### src/rtl/univ_shift_reg_if.sv
// Port bundle for univ_shift_reg: control/data inputs from the master and the
// register view returned by the slave.
interface univ_shift_reg_if #(
  parameter int WIDTH = 8
);
  localparam int CW = $clog2(WIDTH + 1);

  // No valid/ready pair on this bundle: ce qualifies every input. When ce is
  // high on a rising edge, mode/din/sin_l/sin_r are consumed that edge. When
  // ce is low they are ignored.
  logic             ce;
  logic [2:0]       mode;
  logic [WIDTH-1:0] din;
  logic             sin_l;
  logic             sin_r;
  logic [WIDTH-1:0] qout;
  logic             sout_l;
  logic             sout_r;
  logic [CW-1:0]    shift_cnt;
  logic             word_done;

  modport master (
    output ce, mode, din, sin_l, sin_r,
    input  qout, sout_l, sout_r, shift_cnt, word_done
  );

  modport slave (
    input  ce, mode, din, sin_l, sin_r,
    output qout, sout_l, sout_r, shift_cnt, word_done
  );
endinterface

### src/rtl/univ_shift_reg.sv
// WIDTH-bit universal shift register: hold, shift, rotate, arithmetic shift,
// load and clear, with a saturating shift counter and a word-complete pulse.
module univ_shift_reg #(
  parameter int WIDTH = 8
) (
  input  logic             clk,
  input  logic             rst,
  univ_shift_reg_if.slave  bus
);
  localparam int CW = $clog2(WIDTH + 1);
  localparam logic [CW-1:0] CNT_FULL = CW'(WIDTH);
  localparam logic [CW-1:0] CNT_LAST = CW'(WIDTH - 1);

  typedef enum logic [2:0] {
    MODE_HOLD  = 3'b000,
    MODE_SHL   = 3'b001,
    MODE_SHR   = 3'b010,
    MODE_LOAD  = 3'b011,
    MODE_ROTL  = 3'b100,
    MODE_ROTR  = 3'b101,
    MODE_ASR   = 3'b110,
    MODE_CLEAR = 3'b111
  } mode_e;

  logic [WIDTH-1:0] q_r;
  logic [CW-1:0]    cnt_r;
  logic             done_r;

  mode_e            mode_d;
  logic [WIDTH-1:0] q_next;
  logic             is_shift;
  logic             is_restart;

  assign mode_d = mode_e'(bus.mode);

  always_comb begin
    q_next     = q_r;
    is_shift   = 1'b0;
    is_restart = 1'b0;
    case (mode_d)
      MODE_HOLD:  q_next = q_r;
      MODE_SHL: begin
        q_next   = {q_r[WIDTH-2:0], bus.sin_r};
        is_shift = 1'b1;
      end
      MODE_SHR: begin
        q_next   = {bus.sin_l, q_r[WIDTH-1:1]};
        is_shift = 1'b1;
      end
      MODE_LOAD: begin
        q_next     = bus.din;
        is_restart = 1'b1;
      end
      MODE_ROTL: begin
        q_next   = {q_r[WIDTH-2:0], q_r[WIDTH-1]};
        is_shift = 1'b1;
      end
      MODE_ROTR: begin
        q_next   = {q_r[0], q_r[WIDTH-1:1]};
        is_shift = 1'b1;
      end
      MODE_ASR: begin
        // Sign bit is replicated; sin_l plays no part here.
        q_next   = {q_r[WIDTH-1], q_r[WIDTH-1:1]};
        is_shift = 1'b1;
      end
      MODE_CLEAR: begin
        q_next     = '0;
        is_restart = 1'b1;
      end
      default: q_next = q_r;
    endcase
  end

  always_ff @(posedge clk) begin
    if (rst) begin
      q_r    <= '0;
      cnt_r  <= '0;
      done_r <= 1'b0;
    end else if (!bus.ce) begin
      done_r <= 1'b0;
    end else begin
      q_r    <= q_next;
      done_r <= 1'b0;
      if (is_restart) begin
        cnt_r <= '0;
      end else if (is_shift && cnt_r != CNT_FULL) begin
        // Pulse only on the step into saturation, so later shifts stay quiet.
        cnt_r  <= cnt_r + CW'(1);
        done_r <= (cnt_r == CNT_LAST);
      end
    end
  end

  assign bus.qout      = q_r;
  assign bus.sout_l    = q_r[WIDTH-1];
  assign bus.sout_r    = q_r[0];
  assign bus.shift_cnt = cnt_r;
  assign bus.word_done = done_r;
endmodule

### src/flat_wrapper.sv
// flat-port wrapper written by rule: the top's interface ports become plain ports
module univ_shift_reg_flat 
#(
  parameter int WIDTH = 8
)
  (clk, rst, bus_ce, bus_mode, bus_din, bus_sin_l, bus_sin_r, bus_qout, bus_sout_l, bus_sout_r, bus_shift_cnt, bus_word_done);
  univ_shift_reg_if #(.WIDTH(WIDTH)) bus_i ();
  input  logic clk;
  input  logic rst;
  input wire logic [$bits(bus_i.ce)-1:0] bus_ce;
  input wire logic [$bits(bus_i.mode)-1:0] bus_mode;
  input wire logic [$bits(bus_i.din)-1:0] bus_din;
  input wire logic [$bits(bus_i.sin_l)-1:0] bus_sin_l;
  input wire logic [$bits(bus_i.sin_r)-1:0] bus_sin_r;
  output wire logic [$bits(bus_i.qout)-1:0] bus_qout;
  output wire logic [$bits(bus_i.sout_l)-1:0] bus_sout_l;
  output wire logic [$bits(bus_i.sout_r)-1:0] bus_sout_r;
  output wire logic [$bits(bus_i.shift_cnt)-1:0] bus_shift_cnt;
  output wire logic [$bits(bus_i.word_done)-1:0] bus_word_done;
  assign bus_i.ce = bus_ce;
  assign bus_i.mode = bus_mode;
  assign bus_i.din = bus_din;
  assign bus_i.sin_l = bus_sin_l;
  assign bus_i.sin_r = bus_sin_r;
  assign bus_qout = bus_i.qout;
  assign bus_sout_l = bus_i.sout_l;
  assign bus_sout_r = bus_i.sout_r;
  assign bus_shift_cnt = bus_i.shift_cnt;
  assign bus_word_done = bus_i.word_done;
  univ_shift_reg #(.WIDTH(WIDTH)) u_core (.clk(clk), .rst(rst), .bus(bus_i));
endmodule
### config.mk
export PLATFORM = asap7
export DESIGN_NAME = univ_shift_reg_flat
export DESIGN_NICKNAME = d
export VERILOG_FILES = /design/src/rtl/univ_shift_reg_if.sv /design/src/rtl/univ_shift_reg.sv /design/src/flat_wrapper.sv
export SDC_FILE = /design/constraint.sdc
export NUM_CORES = 1
export LEC_CHECK = 0
export BUFFER_PORTS_ARGS = -buffer_cell BUFx2_ASAP7_75t_R
export CAP_MARGIN = 10
export CORE_UTILIZATION = 40
export CORNER = TC
export CTS_CLUSTER_SIZE = 25
export DETAILED_ROUTE_END_ITERATION = 12
export PLACE_DENSITY_LB_ADDON = 0.05
export SYNTH_ARGS = -nofsm -noshare
export SYNTH_HDL_FRONTEND = slang
export SYNTH_SLANG_ARGS = --single-unit
### constraint.sdc
# times in ps, capacitances in fF
create_clock -name clk -period 230 [get_ports clk]
set_input_delay 46 -clock clk [delete_from_list [all_inputs] [get_ports clk]]
set_output_delay 46 -clock clk [all_outputs]
set_load 2 [all_outputs]
==> metrics.md, run 1 <==
| Metric | Value |
|---|---|
| Buffers inserted during post-CTS setup optimization | 0 |
| Largest voltage drop on the vdd net | ~5 mV |
| Yosys warning count | 1 |
| Clk Tree Root Cell | BUFx2_ASAP7_75t_R |
| Final count of negative-setup-slack endpoints | 0 |
| Port buffer count | 30 |
| Register-to-register setup slack | about 9.5 ps |
| P per Cell Area | 9330 nW/um^2 |
| DR iter-0 viols | 6 |
| Total grt overflow | 0 |
| Critical Path RT | approximately 270 ps |
| Setup TNS | 0 ps |
| Clock transition at the registers of the reported paths | 26 ps |
| Antenna diodes | 0 |
| Unrepaired setup endpoints after global routing | false |
| Count of mapped cells out of synthesis | between 100 and 150 |
| Share of cells above drive strength 1 | around half |
| Launching point of the worst reg2reg path | u_core.bus.shift_cnt[1] |
| Part of the cycle the worst path needs | between 90% and 100% |
| Total of flip-flops plus latches after synthesis | 13 |
| Leading cell type in the layout, fill and taps excluded | BUFx2_ASAP7_75t_R |
| First-pass detailed-route iteration total | 4 |
| Die Height | 7.92 um |
| Combinational share of power | 31.9% |
| Post-Synthesis Net Count | 130 |
| Buffer depth of the longest clock path | 2 |
| Post-Place Cell Area | approximately 18 sq um |
| Worst hold endpoint | u_core.bus.qout[7] |
| Final min period | ~220 ps |
| WL per Instance | 1.45 um |
| Starting density of the core | between 40% and 50% |
| Die ar. | around 63 sq um |
| I/O pin count | 31 |
| Endpoint of the worst register-to-register path | u_core.bus.shift_cnt[1] |
| Type of the most critical hold path | in -> reg |
| Start point of the worst hold path | rst |
| Die outline width | 7.92 um |
| Data arrival time of the critical path | 261 ps |
| Distinct cell type count after synthesis | 32 |
| Sequential share of the synthesized area | a little over a quarter |
| Area growth syn-to-layout | 30.8% |
| DRC violation count after routing | 0 |
| CTS tree | built |
| Final non-filler cell area | about 18 sq um |
| Worst Setup Start Kind | flop |
| Clock latency reported for the late side of the worst-skew pair | between 40 and 50 ps |
| Layout fillers | just under 200 |
| Routed via count divided by cell count | a little under 6 |
| Seq pwr share | between 40% and 50% |
| Num rows | 21 |
| Power share of the clock group | between 20% and 30% |
| CP Max Fanout | 3 |
| Utilization of the core after routing | a little over half |
| Switching portion of total power | 31.0% |
| Kind of critical path | reg -> reg |
| H-tree levels | 1 |
| Cell Int Power | about 0.00012 W |
| Most frequent cells in the layout | 34 x BUFx2_ASAP7_75t_R, 16 x AO21x1_ASAP7_75t_R, 14 x INVx1_ASAP7_75t_R |
| Vias in the first global route | between 1000 and 1500 |
| Global Route Usage Sum | around 6% |
| Resized Gates After CTS | 0 |
| Outcome | finished, final reports clean |
| Post-route clock skew | 3.38 ps |
| Net switching power of the design | ~0.000053 W |
| Hold Path Cell Cnt | 4 |
| Vias | between 1000 and 1500 |
| Post-route antenna net violation count | 0 |
| Standby leakage power | roughly 15 nW |
| Clock buffer count from CTS | 3 |
| Max Freq | 4540 MHz |
| Final estimated routing congestion in global placement | 0.486 |
| Synth Cell Area | 14.0 sq um |
| Dpl hpwl | approximately 240 um |
| CTS Hold Bufs | 0 |
| Final Hold Viols | 0 |
| TritonCTS sink count | 13 |
| Synthesized area per cell | 0.123 sq um |
| Crit. End Element | flop |
| Wire length reported by the detailed router | 284 um |
| Max-Cap Viols | 0 |
| Maximum number of pins on one net before global-route repair | 14 |
| Slew of the pin with the lowest slew margin | roughly 68 ps |
| Worst Reg2Reg Path Length in Cells | 6 |
| Max-Slew Margin vs Limit | 78.8% |
| Final net count | ~170 |
| Area of the core region | 33.4 sq um |
| First-pass GRT wire length | between 400 and 500 um |
| Number of pins exceeding their max-slew limit in the final report | 0 |
-- kinds of logic after synthesis --
| group | Yosys count | share of synthesized area [%] |
|---|---|---|
| XOR/XNOR | 2 | 2.29 |
| AO/OA/AOI/OAI | 41 | 36.1 |
| AND/OR/NAND/NOR | 31 | 21.9 |
| flip-flops | 13 | 27.1 |
| buffers and inverters | 27 | 12.6 |
-- state kept, by name, indices dropped and copies added (netlist names) --
name and flops:
u_core.bus.shift_cnt 4, u_core.bus.word_done 1, u_core.bus.qout 8
-- power by group through the flow --
| stage | clock (W) | sequential [W] | combinational, W |
|---|---|---|---|
| after global placement | 0 | 0.0000793 | 0.0000547 |
| after CTS | 0.0000407 | 0.0000766 | 0.0000550 |
| final | 0.0000398 | 0.0000765 | 0.0000546 |
| after floorplan | 0 | 0.0000792 | 0.0000375 |
| after global routing | 0.0000426 | 0.0000769 | 0.0000572 |
| after detailed placement | 0 | 0.0000794 | 0.0000548 |
-- worst max-delay path: stages (launching register included) --
cell                  delay, ps
DFFHQNx1_ASAP7_75t_R         67
INVx4_ASAP7_75t_R            10
OR4x2_ASAP7_75t_R            49
AND5x2_ASAP7_75t_R           32
BUFx3_ASAP7_75t_R            19
AO21x1_ASAP7_75t_R           20
AO21x1_ASAP7_75t_R           21
-- metrics by stage --
stage,hold slack [ps],setup slack [ps],std cells,power (W)
2_1_floorplan,61.2,0.0771,114,0.000117
3_3_place_gp,65.7,8.10,192,0.000134
3_5_place_dp,64.7,4.87,192,0.000134
4_1_cts,27.9,8.55,196,0.000172
5_1_grt,28.7,4.06,196,0.000177
6_report,28.3,9.55,196,0.000171
-- how the worst max path moves through the flow --
stage,slack [ps],from,end
after floorplan,0.08,u_core.bus.shift_cnt[0],u_core.bus.shift_cnt[3]
after global placement,8,bus_mode[1],u_core.bus.shift_cnt[3]
after detailed placement,5,bus_mode[1],u_core.bus.shift_cnt[3]
after CTS,9,u_core.bus.shift_cnt[0],u_core.bus.shift_cnt[3]
after global routing,4,u_core.bus.shift_cnt[1],u_core.bus.shift_cnt[2]
final,10,u_core.bus.shift_cnt[1],u_core.bus.shift_cnt[1]
-- cells in the mapped netlist (all sizes together) --
cell type  count  share of area [%]
AND3           3                1.9
OR3            4                2.6
AOI21          3                2.5
OA21           3                2.2
OR2            1               0.63
AOI221         7                 10
NOR2           4                2.5
NAND2         10                6.7
OA211          8                6.7
AND2           5                3.1
XOR2           1                1.1
BUF            9                5.9
AO211          1                1.7
AO221          1                1.0
AO21          16                 10
AND4           1               0.83
XNOR2          1                1.1
AND5           1                2.1
INV           18                6.7
OA22           1                1.0
OAI21          1               0.83
OR4            2                1.6
DFFHQN        13                 27
-- layer usage --
layer	routed length [um]	global-route usage (%)	vias to the layer above
M7	0	0	-
M6	0	0	0
M5	8	1.07	0
M4	27	2.96	16
M3	128	11.7	69
M2	120	14.3	580
M1	-	-	477
-- final cells by class --
type	instances	area [sq um]	share of cell area, %
Multi-Input combinational cell	74	8.44	46.1
Clock buffer	4	0.292	1.59
Tap cell	42	1.22	6.69
Inverter	18	0.933	5.10
Sequential cell	13	3.81	20.8
Timing Repair Buffer	45	3.62	19.7
Power figures use the tool's default switching activity.
==> inputs of run 2 (changes only) <==
CORE_ASPECT_RATIO = 0.75   (was not set)
==> run 2 against run 1 <==
Effect of this change:
- global-route usage is essentially flat
- critical path depth shrank 1
- largest cell class unchanged
- non-clock buffer count shrank 4
==> metrics.md, run 2 (synthesis results as in run 1) <==
| Metric | Value |
|---|---|
| Final Hold Viols | 0 (unchanged) |
| Utilization of the core after routing | 53.6% (-1.3 points) |
| Final net count | 167 (-2.3%) |
| Setup TNS | 0 ps (unchanged) |
| Slew of the pin with the lowest slew margin | 71.2 ps (+3.41 ps) |
| Data arrival time of the critical path | 256 ps (-5 ps) |
| Largest voltage drop on the vdd net | 2.07 mV (-59%) |
| DRC violation count after routing | 0 (unchanged) |
| Worst Setup Start Kind | flop |
| DR iter-0 viols | 40 (+34) |
| Clock transition at the registers of the reported paths | 25 ps (about the same) |
| Vias | 1148 (+0.53%) |
| Antenna diodes | 0 (unchanged) |
| Final non-filler cell area | 17.7 sq um (-3.2%) |
| H-tree levels | 1 (unchanged) |
| Area of the core region | 33.1 sq um (-0.92%) |
| Port buffer count | 30 (unchanged) |
| Global Route Usage Sum | 6.11% (-0.038 points) |
| Die Height | 7.12 um (-10%) |
| First-pass detailed-route iteration total | 3 (-1) |
| TritonCTS sink count | 13 (unchanged) |
| P per Cell Area | 9520 nW/um^2 (+2.0%) |
| Critical Path RT | 260 ps (-10 ps) |
| Final estimated routing congestion in global placement | 0.504 (+3.7%) |
| Post-route clock skew | 3.30 ps (-0.0794 ps) |
| Area growth syn-to-layout | 26.7% |
| Leading cell type in the layout, fill and taps excluded | BUFx2_ASAP7_75t_R |
| Routed via count divided by cell count | 6.17 (+5.9%) |
| Die ar. | 62.9 sq um (+0.40%) |
| Kind of critical path | reg -> reg |
| Cells after DPL | 181 (-5.7%) |
| First-pass GRT wire length | 484 um (-0.62%) |
| Vias in the first global route | 1076 (-6.1%) |
| Die outline width | 8.83 um (+12%) |
| Total grt overflow | 0 (unchanged) |
| Clock latency reported for the late side of the worst-skew pair | 42 ps (about the same) |
| Dpl hpwl | 226 um (-4.2%) |
| Slowest stage delay, CP | 72 ps (+5 ps) |
| Unrepaired setup endpoints after global routing | false |
| Maximum number of pins on one net before global-route repair | 14 (unchanged) |
| Crit. End Element | flop |
| Max-Slew Margin vs Limit | 77.8% (-1.1 points) |
| Starting density of the core | 42.3% (+0.39 points) |
| Max Freq | 4430 MHz (-2.2%) |
| Buffer depth of the longest clock path | 2 (unchanged) |
| Num rows | 18 (-14%) |
| Area occupied by registers | 3.81 sq um (unchanged) |
| Max FFs per register | 8 (unchanged) |
| Wire length reported by the detailed router | 290 um (+2.1%) |
| Share of cells above drive strength 1 | 50.7% (-1.3 points) |
| Final min period | 226 ps (+5.06 ps) |
| Standby leakage power | 14.7 nW (-4.3%) |
| CP Max Fanout | 4 (+1) |
| Clk Tree Root Cell | BUFx2_ASAP7_75t_R |
| Post-route antenna net violation count | 0 (unchanged) |
| Outcome | finished, final reports clean |
| Cell Chain, Critical Path | INVx5 -> OR4x2 -> AND5x2 -> AND4x2 -> AO211x2 |
| Number of pins exceeding their max-slew limit in the final report | 0 (unchanged) |
| Library cell contributing the largest single delay on the critical path | DFFHQNx2_ASAP7_75t_R |
| WL per Instance | 1.56 um (+7.6%) |
| Combined area of the multi-input logic cells | 8.44 sq um (unchanged) |
| Clock buffer count from CTS | 3 (unchanged) |
| Number of cells in the finished layout apart from fillers | 186 (-5.1%) |
| Layout fillers | 185 (-4.1%) |
| Final count of negative-setup-slack endpoints | 0 (unchanged) |
| Type of the most critical hold path | in -> reg |
| Max-Cap Viols | 0 (unchanged) |
| CTS tree | built |
| Post-Place Cell Area | 17.4 sq um (-3.7%) |
| Most frequent cells in the layout | 34 x BUFx2_ASAP7_75t_R, 16 x AO21x1_ASAP7_75t_R, 14 x INVx1_ASAP7_75t_R |
| Part of the cycle the worst path needs | 98.0% (+2.2 points) |
| Register-to-register setup slack | 4 ps (-5 ps) |
| I/O pin count | 31 (unchanged) |
## run 2: cell types whose count changed in the layout (fill, tap and decap cells not counted)
cell and change:
BUFx6f_ASAP7_75t_R -1, BUFx3_ASAP7_75t_R -3
## run 2: metal layers
layer,routed length [um],GRT usage (%)
M2,130,14.5
M3,114,9.99
M4,30,2.98
M5,15,2.69
M6,0,0
M7,0,0
## run 2: layout make-up
class,instances,area share [%]
inverter,18,5.26
clock buffer,4,1.64
tap,36,5.92
multi-input combinational,74,47.6
sequential,13,21.5
timing repair buffer,41,18.1
## run 2: worst max-delay path: cells and delay by family, from the launching register on
family / cells / cell delay, ps
AOI/OAI and AO/OA: 1 / 25
buffers and inverters: 1 / 12
DFF: 1 / 72
and+or+nand+nor: 3 / 103
## run 2: report_power, final
group,switching (W),internal (W)
Sequential,0.00000469,0.0000719
Clock,0.0000220,0.0000177
Combinational,0.0000261,0.0000265
## run 2: metrics by stage
step           setup WS [ps]  hold WS (ps)  power (W)
3_3_place_gp            1.20          64.8   0.000131
3_5_place_dp           -2.12          65.3   0.000131
2_1_floorplan         0.0771          61.2   0.000117
6_report                4.49          28.2   0.000169
5_1_grt                0.983          28.9   0.000175
4_1_cts                 5.20          27.8   0.000170
## run 2: path summary, 6_finish.rpt
path                                start                      end  cells after the start
setup reg to reg  u_core.bus.shift_cnt[0]  u_core.bus.shift_cnt[3]                      5
setup / recovery  u_core.bus.shift_cnt[0]  u_core.bus.shift_cnt[3]                      5
hold / removal                        rst       u_core.bus.qout[7]                      4
hold reg to reg        u_core.bus.qout[5]       u_core.bus.qout[5]                      1
## run 2: timing repair
action                     CTS  global route
gates resized for setup      0             0
hold buffers                 0             0
setup buffers                1             0
hold endpoints to repair     0             0
setup endpoints to repair    2             0
==> inputs of run 3 (changes only) <==
CORE_ASPECT_RATIO = 2   (was 0.75)
clock period = 202 ps   (was 230 ps; I/O delays follow)
==> run 3 against run 2 <==
Effect of this change:
- the flow now finishes with violations (negative setup slack)
- critical path depth is the same
- clock-buffer cell count unchanged
- first-iteration DRC count shrank 63%
- worst hold slack better by 8.5 ps
- flip-flop and latch count is the same
- critical endpoint is now u_core.bus.shift_cnt[2]
==> metrics.md, run 3 (synthesis results as in run 1) <==
| Metric | Value |
|---|---|
| Outcome | complete, but fails checks |
| Violations in the final reports | negative setup slack |
| Largest voltage drop on the vdd net | 3.69 mV (+78%) |
| Category of cells accounting for the largest share of critical-path delay | compound AO/OA/AOI/OAI gates |
| Data arrival time of the critical path | 252 ps (-4 ps) |
| Area of the core region | 33.2 sq um (+0.53%) |
| WL per Instance | 1.37 um (-12%) |
| Unrepaired setup endpoints after global routing | true |
| Maximum number of pins on one net before global-route repair | 10 (-4) |
| Final count of negative-setup-slack endpoints | 5 (+5) |
| First-pass GRT wire length | 501 um (+3.5%) |
| Worst Setup Start Kind | flop |
| Switching portion of total power | 30.9% (-0.40 points) |
| First-pass detailed-route iteration total | 3 (unchanged) |
| Worst hold endpoint | u_core.bus.qout[3] |
| Slowest stage delay, CP | 67 ps (-5 ps) |
| Launching point of the worst reg2reg path | u_core.bus.shift_cnt[1] |
| Standby leakage power | 17.7 nW (+20%) |
| Seq pwr share | 42.9% (-2.4 points) |
| GRT busiest layer | M3 |
| H-tree levels | 1 (unchanged) |
| Max Freq | 4570 MHz (+3.1%) |
| DRC violation count after routing | 0 (unchanged) |
| Max FFs per register | 8 (unchanged) |
| Start point of the worst hold path | rst |
| Type of the most critical hold path | in -> reg |
| M4 usage | 2.45% (-0.53 points) |
| Num rows | 30 (+12) |
| Worst Reg2Reg Path Length in Cells | 5 (unchanged) |
| Crit. End Element | flop |
| Hold Path Cell Cnt | 3 (-1) |
| Vias | 1164 (+1.4%) |
| DR iter-0 viols | 15 (-63%) |
| Buffer depth of the longest clock path | 2 (unchanged) |
| Area growth syn-to-layout | 43.0% |
| Cell Int Power | 0.000140 W (+21%) |
| Vias in the first global route | 1175 (+9.2%) |
| CP Max Fanout | 4 (unchanged) |
| Worst Slack Setup Final | -16.8 ps (-21.3 ps) |
| Global Route Usage Sum | 6.15% (+0.033 points) |
| Final Hold Viols | 0 (unchanged) |
| Clock buffer count from CTS | 3 (unchanged) |
| Total grt overflow | 0 (unchanged) |
| CTS Hold Bufs | 0 (unchanged) |
| Cell Chain, Critical Path | INVx4 -> OR4x2 -> OA21x2 -> AOI21x1 -> AO221x1 |
| Number of pins exceeding their max-slew limit in the final report | 0 (unchanged) |
| Die ar. | 64.1 sq um (+1.9%) |
| Max-Slew Margin vs Limit | 79.0% (+1.3 points) |
| Most frequent cells in the layout | 31 x BUFx2_ASAP7_75t_R, 19 x BUFx3_ASAP7_75t_R, 16 x AO21x1_ASAP7_75t_R |
| P per Cell Area | 10100 nW/um^2 (+6.5%) |
| Share of cells above drive strength 1 | 54.6% (+3.9 points) |
| Slew of the pin with the lowest slew margin | 67.0 ps (-4.11 ps) |
| Dpl hpwl | 262 um (+16%) |
| Routed via count divided by cell count | 5.22 (-15%) |
| TritonCTS sink count | 13 (unchanged) |
| Die outline width | 6.18 um (-30%) |
| Clock latency reported for the late side of the worst-skew pair | 42 ps (about the same) |
| Clk Tree Root Cell | BUFx2_ASAP7_75t_R |
| Post-Place Cell Area | 19.0 sq um (+9.7%) |
| Total design power | 0.000203 W (+20%) |
| Combinational share of power | 34.6% (+3.4 points) |
| Number of buffers and inverters on the critical path | 1 (unchanged) |
| Max-Cap Viols | 0 (unchanged) |
| Final min period | 219 ps (-6.73 ps) |
| Part of the cycle the worst path needs | 108% (+10 points) |
| CTS tree | built |
| Worst hold slack across all endpoints | 36.7 ps (+8.54 ps) |
| Final estimated routing congestion in global placement | 0.496 (-1.6%) |
| I/O pin count | 31 (unchanged) |
| Global-route M3 utilization | 13.8% (+3.8 points) |
| Final non-filler cell area | 20.0 sq um (+13%) |
| Critical Path RT | 235 ps (-26 ps) |
| Die Height | 10.4 um (+46%) |
| Final net count | 180 (+7.8%) |
| Wire length reported by the detailed router | 305 um (+5.2%) |
| Starting density of the core | 42.1% (-0.22 points) |
| Kind of critical path | reg -> reg |
| M2 track utilization from global routing | 10.6% (-3.9 points) |
| Post-route antenna net violation count | 0 (unchanged) |
| Post-route clock skew | 2.78 ps (-0.524 ps) |
| Leading cell type in the layout, fill and taps excluded | BUFx2_ASAP7_75t_R |
| Antenna diodes | 0 (unchanged) |
| Power share of the clock group | 22.5% (-1.0 points) |
| Endpoint of the worst register-to-register path | u_core.bus.shift_cnt[2] |
| Register-to-register setup slack | -17 ps (-21 ps) |
| Port buffer count | 30 (unchanged) |
| Net switching power of the design | 0.0000627 W (+19%) |
| Clock transition at the registers of the reported paths | 25 ps (about the same) |
| Library cell contributing the largest single delay on the critical path | DFFHQNx1_ASAP7_75t_R |
## run 3: stage by stage
stage	TNS (ps)	util, %	instances	setup slack, ps
5_1_grt	-78.0	60.2	223	-21.4
3_5_place_dp	-127	57.3	215	-19.8
2_1_floorplan	-67.1	-	114	-24.1
4_1_cts	-42.4	58.7	220	-16.6
3_3_place_gp	-115	57.3	215	-18.2
6_report	-52.0	60.2	223	-16.8
## run 3: final cells by class
class,instances,area (sq um)
Sequential cell,13,3.81
Multi-Input combinational cell,74,8.44
Inverter,18,0.933
Tap cell,60,1.75
Clock buffer,4,0.292
Fill cell,200,13.2
Timing Repair Buffer,54,4.80
## run 3: repair_timing
item,in CTS,in global routing
resized for setup,4,8
pin swaps,1,2
setup endpoints to repair,4,8
setup buffers,1,3
cloned,0,0
## run 3: power by group through the flow
stage	Combinational (W)	Clock, W	Sequential [W]
finish	0.0000703	0.0000458	0.0000871
detailed placement	0.0000649	0	0.0000905
global route	0.0000735	0.0000479	0.0000875
CTS	0.0000669	0.0000460	0.0000874
global placement	0.0000646	0	0.0000903
floorplan	0.0000428	0	0.0000902
## run 3: worst register-to-register path: cells and delay by family (launching register included)
kind,cells,stage delay (ps)
simple gates,1,49
compound gates,3,83
buf+inv,1,10
flops,1,67
## run 3: worst max-delay path by stage
stage	from	to	depth (start not counted)
2_1_floorplan	u_core.bus.shift_cnt[1]	u_core.bus.shift_cnt[2]	5
3_5_place_dp	bus_mode[1]	u_core.bus.shift_cnt[3]	5
3_3_place_gp	u_core.bus.shift_cnt[1]	u_core.bus.shift_cnt[2]	5
4_1_cts	u_core.bus.shift_cnt[1]	u_core.bus.shift_cnt[2]	5
5_1_grt	u_core.bus.shift_cnt[1]	u_core.bus.shift_cnt[2]	5
6_report	u_core.bus.shift_cnt[1]	u_core.bus.shift_cnt[2]	5
## run 3: per-layer routing
| metal | wire, um | share of wire (%) |
|---|---|---|
| M5 | 12 | 3.9 |
| M3 | 173 | 57 |
| M4 | 22 | 7.2 |
| M7 | 0 | 0 |
| M6 | 0 | 0 |
| M2 | 98 | 32 |
